--- src/rtl/bp_pkg.sv ---
// rtl/bp_pkg.sv - branch-type encodings and counter helpers for the gshare BTB
package bp_pkg;

  localparam logic [1:0] BR_COND = 2'b00;
  localparam logic [1:0] BR_JAL  = 2'b01;
  localparam logic [1:0] BR_JALR = 2'b10;
  localparam logic [1:0] BR_RSVD = 2'b11;

  function automatic int unsigned weak_taken(input int unsigned bits);
    return 32'd1 << (bits - 1);
  endfunction

  function automatic int unsigned weak_not_taken(input int unsigned bits);
    return (32'd1 << (bits - 1)) - 32'd1;
  endfunction

endpackage

--- src/rtl/sat_counter_next.sv ---
// rtl/sat_counter_next.sv - saturating up/down counter next-state
module sat_counter_next #(
  parameter int CTR_BITS = 2
) (
  input  logic [CTR_BITS-1:0] cur,
  input  logic                taken,
  output logic [CTR_BITS-1:0] next
);

  localparam logic [CTR_BITS-1:0] CTR_MAX = {CTR_BITS{1'b1}};

  always_comb begin
    next = cur;
    if (taken) begin
      if (cur != CTR_MAX) next = cur + 1'b1;
    end else begin
      if (cur != '0) next = cur - 1'b1;
    end
  end

endmodule

--- src/rtl/gshare_btb_gen.sv ---
// rtl/gshare_btb_gen.sv - gshare predictor + BTB with speculative GHR and recovery
module gshare_btb_gen
  import bp_pkg::*;
#(
  parameter int IDX_BITS = 5,
  parameter int GHR_BITS = 5,
  parameter int CTR_BITS = 2,
  parameter int TAG_BITS = 25
) (
  input  logic                clk,
  input  logic                reset,
  input  logic [31:0]         if_pc,
  input  logic                if_fire,
  output logic [31:0]         pred_pc,
  output logic                pred_hit,
  output logic                pred_taken,
  output logic [GHR_BITS-1:0] pred_ghr,
  input  logic                upd_valid,
  input  logic [31:0]         upd_pc,
  input  logic [GHR_BITS-1:0] upd_ghr,
  input  logic [1:0]          upd_type,
  input  logic                upd_taken,
  input  logic [31:0]         upd_target,
  input  logic                upd_mispredict,
  output logic [31:0]         stat_lookups,
  output logic [31:0]         stat_mispredicts
);

  localparam int ENTRIES = 1 << IDX_BITS;
  localparam logic [CTR_BITS-1:0] CTR_WT  = CTR_BITS'(weak_taken(CTR_BITS));
  localparam logic [CTR_BITS-1:0] CTR_WNT = CTR_BITS'(weak_not_taken(CTR_BITS));

  logic                valid_q  [ENTRIES];
  logic [TAG_BITS-1:0] tag_q    [ENTRIES];
  logic [31:0]         target_q [ENTRIES];
  logic [1:0]          type_q   [ENTRIES];
  logic [CTR_BITS-1:0] ctr_q    [ENTRIES];
  logic [GHR_BITS-1:0] ghr_q, ghr_d;

  logic [IDX_BITS-1:0] lk_idx, up_idx;
  logic [TAG_BITS-1:0] lk_tag, up_tag;
  logic                lk_jump, up_hit;
  logic [CTR_BITS-1:0] ctr_next;
  logic                unused_bits;

  assign unused_bits = ^{if_pc[1:0], upd_pc[1:0]};

  assign lk_idx = if_pc[IDX_BITS+1:2] ^ IDX_BITS'(ghr_q);
  assign lk_tag = if_pc[IDX_BITS+1+TAG_BITS:IDX_BITS+2];
  assign up_idx = upd_pc[IDX_BITS+1:2] ^ IDX_BITS'(upd_ghr);
  assign up_tag = upd_pc[IDX_BITS+1+TAG_BITS:IDX_BITS+2];

  assign pred_hit   = valid_q[lk_idx] && (tag_q[lk_idx] == lk_tag);
  assign lk_jump    = (type_q[lk_idx] == BR_JAL) || (type_q[lk_idx] == BR_JALR);
  assign pred_taken = pred_hit && (lk_jump || ctr_q[lk_idx][CTR_BITS-1]);
  assign pred_pc    = pred_taken ? target_q[lk_idx] : if_pc + 32'd4;
  assign pred_ghr   = ghr_q;

  assign up_hit = valid_q[up_idx] && (tag_q[up_idx] == up_tag);

  sat_counter_next #(.CTR_BITS(CTR_BITS)) u_ctr_next (
    .cur   (ctr_q[up_idx]),
    .taken (upd_taken),
    .next  (ctr_next)
  );

  // The truncating cast drops the oldest bit, which also covers GHR_BITS == 1.
  always_comb begin
    ghr_d = ghr_q;
    if (if_fire && pred_hit && type_q[lk_idx] == BR_COND)
      ghr_d = GHR_BITS'({ghr_q, pred_taken});
    if (upd_valid && upd_mispredict)
      ghr_d = (upd_type == BR_COND) ? GHR_BITS'({upd_ghr, upd_taken}) : upd_ghr;
  end

  always_ff @(posedge clk) begin
    if (reset) begin
      ghr_q            <= '0;
      stat_lookups     <= '0;
      stat_mispredicts <= '0;
    end else begin
      ghr_q <= ghr_d;
      if (if_fire) stat_lookups <= stat_lookups + 32'd1;
      if (upd_valid && upd_mispredict) stat_mispredicts <= stat_mispredicts + 32'd1;
    end
  end

  always_ff @(posedge clk) begin
    if (reset) begin
      for (int i = 0; i < ENTRIES; i++) begin
        valid_q[i]  <= 1'b0;
        tag_q[i]    <= '0;
        target_q[i] <= '0;
        type_q[i]   <= BR_COND;
        ctr_q[i]    <= CTR_WNT;
      end
    end else if (upd_valid && upd_type != BR_RSVD) begin
      if (up_hit) begin
        ctr_q[up_idx] <= ctr_next;
        if (upd_taken) begin
          target_q[up_idx] <= upd_target;
          type_q[up_idx]   <= upd_type;
        end
      end else if (upd_taken) begin
        valid_q[up_idx]  <= 1'b1;
        tag_q[up_idx]    <= up_tag;
        target_q[up_idx] <= upd_target;
        type_q[up_idx]   <= upd_type;
        ctr_q[up_idx]    <= CTR_WT;
      end
    end
  end

endmodule

--- config.mk ---
export PLATFORM = asap7
export DESIGN_NAME = gshare_btb_gen
export DESIGN_NICKNAME = d
export VERILOG_FILES = /design/src/rtl/bp_pkg.sv /design/src/rtl/sat_counter_next.sv /design/src/rtl/gshare_btb_gen.sv
export SDC_FILE = /design/constraint.sdc
export NUM_CORES = 2
export LEC_CHECK = 0
export BUFFER_PORTS_ARGS = -buffer_cell BUFx3_ASAP7_75t_R
export CAP_MARGIN = 5
export CORE_ASPECT_RATIO = 1.1
export CORE_MARGIN = 0.75
export CORE_UTILIZATION = 30
export CORNER = TC
export DETAILED_ROUTE_END_ITERATION = 10
export GPL_TIMING_DRIVEN = 0
export PLACE_DENSITY_LB_ADDON = 0.25
export SLEW_MARGIN = 0
export SYNTH_ARGS = -nofsm -noshare
export SYNTH_HDL_FRONTEND = slang
export SYNTH_SLANG_ARGS = --single-unit
--- constraint.sdc ---
# times in ps, capacitances in fF
create_clock -name clk -period 900 [get_ports clk]
set_input_delay 180 -clock clk [delete_from_list [all_inputs] [get_ports clk]]
set_output_delay 180 -clock clk [all_outputs]
set_load 1 [all_outputs]
==> metrics.txt <==
reg-to-reg setup timing slack 199 ps; Final GP Congestion 0.776; post-synth top area share 0.370; top_reg_cell synth DFFHQNx1; Root Buffer BUFx16f; Routed Antenna Nets 0; Synth area leader DFFHQNx1; Reg-to-Reg Start tag_q[0][0]; worst path required time 720 ps; max-slew violations 0; Top Ports 212; worst-margin pin slew 199 ps; dpl hpwl 62300 um; Num CTS Buffers 124; Total GRT Usage 0.164; LEAKAGE 1710 nW; CTS tree done; vias in the first global route 114k; Clock Tree Buf Depth 4; TNS Setup -3385 ps; WS Path Type in -> out; dpl ws -260 ps; PwrDens 4050 mW/mm2; critical path arrival 814 ps; Placed Cells 14.3k; final setup margin -93.6 ps; synthesis-stage register bit count 2053; ant diodes 0; top-count cell post-synth DFFHQNx1; RR Endpoint tag_q[3][8]; die area 0.00561 mm2; # H-tree levels 3; utilization after layout 0.327; Hold Fails Final Rpt 0; Highest Clock Rate 1010 MHz; DRC 0; drt wl/cell 5.55 um; Clock Pin Slew Worst Setup and Hold Paths 22 ps; outcome complete, but fails checks; fraction of layout cells with a size suffix above 1 0.395; Cell variety after synth 43; synthesized area 0.00162 mm2; WL final 81300 um; ys async rst share 0; Clock Skew 22.7 ps; Clk Latency, worst-skew pair 145 ps; HP Class in -> reg; Clock Sinks 2053; Mapped Nets 13.4k; final cell count without fillers 14.6k; pin count of the biggest net entering global routing 23; main area contributors after synthesis DFFHQNx1 37%, AND2x2 8.5%, AO21x1 8.2%; final-report setup violation count 89; core area 0.00537 mm2; DR vias 144k; first-pass GRT wire length 101000 um; Synth Instances 13.3k; hold path cells 2; Hold Crit Start upd_target[12]; Setup crit start kind input port; Setup crit end kind output port; failing checks setup timing; min Tclk post-route 994 ps; Max IR drop VDD 2.83 mV; First-pass DRT Iterations 6; period utilization 1.10; R2R cell count 13; FP Rows 284; # port buffers 203; Hold Path Sink target_q[29][12]; critical-path maximum fanout 10; unrepaired setup endpoints after global routing true; Die H 78.5 um; routed vias/inst 9.81; Final nets 13.8k; syn avg cell area 0.122 um2; Placement Cell Area 0.00166 mm2; finished layout cell area 0.00176 mm2; number of max-cap violations 0; Synth warnings 1; Detailed Route Iter0 Violations 3673; starting density of the core 0.301; most instantiated cells after synthesis 2053 x DFFHQNx1, 1576 x AND2x2, 1522 x AO21x1; Max-slew headroom 0.378; Area Growth Syn to Fin 8.65%; sequential share of the synthesized area 0.370; DIE WIDTH 71.5 um; Overflow after GRT 0
layout make-up:
cell class / instances / area [um2]
fill: 25500 / 3610
inverter: 1217 / 53.2
clock buffer: 197 / 66.9
timing repair buffer: 281 / 26.3
tap: 854 / 24.9
sequential: 2053 / 599
multi-input combinational: 8685 / 869
clock inverter: 30 / 3.98
buffer: 1330 / 113
cells in the final DEF, fill, tap and decap left out, drive strengths merged, types with 7 or more instances in the layout:
cell and count:
XOR2 37, AND2 1576, OA211 463, AND4 82, OR5 26, AOI21 49, BUF 1808, OA33 134
NOR2 336, OR3 822, NAND2 492, AND3 352, INV 1242, AO21 1522, OR2 41, XNOR2 74
OA22 7, AO32 10, AO33 31, OAI21 671, AO22 576, AND5 16, OR4 117, DFFHQN 2053
AOI211 45, OAI22 10, OA21 1173
power by group:
group | switching, W | internal [W] | total [W]
registers | 0.0000148 | 0.00273 | 0.00275
clock network | 0.00110 | 0.00167 | 0.00277
logic | 0.000954 | 0.000655 | 0.00161
total | 0.00207 | 0.00505 | 0.00712
cells by family (layout without fill, tap and decap cells):
family / Yosys count / in the layout / synth area share
compound gates: 4706 / 4706 / 0.312
xor+xnor: 110 / 111 / 0.0109
buf+inv: 2548 / 3055 / 0.0935
flops: 2053 / 2053 / 0.370
simple gates: 3868 / 3868 / 0.213
repair_timing:
action | in CTS | in global routing
gates cloned | 8 | 4
hold buffers | 0 | 0
pin swaps | 28 | 47
setup buffers | 43 | 24
resized for setup | 504 | 102
setup endpoints to repair | 34 | 34
through the flow:
stage / total power [W] / hold slack, ps
after global placement: 0.00430 / 66.2
after detailed placement: 0.00430 / 66.4
after floorplan: 0.00384 / 57.2
after global routing: 0.00716 / 45.0
after CTS: 0.00701 / 26.3
final: 0.00712 / 57.8
layer usage:
layer / GRT usage / vias to the layer above / share of wire / wire length [um]
M1: - / 46300 / - / -
M2: 0.315 / 81000 / 0.31 / 25200
M3: 0.325 / 13500 / 0.46 / 37300
M4: 0.0803 / 2745 / 0.14 / 11400
M5: 0.0861 / 131 / 0.088 / 7120
M6: 0.000968 / 18 / 0.0025 / 207
M7: 0.00118 / - / 0.0010 / 84
sequential cells by signal, indices dropped and copies added (netlist names):
signal,flops
target_q,1024
tag_q,800
ctr_q,64
type_q,64
stat_lookups,32
stat_mispredicts,32
valid_q,32
pred_ghr,5
worst max path at each step:
stage                   to  cells after the start        start  slack (ps)
2_1_floorplan  pred_pc[10]                     16     if_pc[3]          24
3_3_place_gp    pred_pc[2]                     18     if_pc[2]        -265
3_5_place_dp    pred_pc[2]                     18     if_pc[2]        -260
4_1_cts        pred_pc[25]                     15  pred_ghr[1]         -66
5_1_grt        pred_pc[25]                     17  pred_ghr[1]         -71
6_report       pred_pc[17]                     15     if_pc[3]         -94
critical path, stage by stage:
cell and delay [ps]:
BUFx4f 22, XNOR2x2 57, BUFx4f 43, BUFx6f 38, BUFx6f 38, BUFx3 40
BUFx4f 36, BUFx6f 38, BUFx4f 36, OA21x2 36, OR3x1 39, AND3x1 32
NOR2x1 27, OA21x2 31, BUFx3 18
Power figures use the tool's default switching activity.
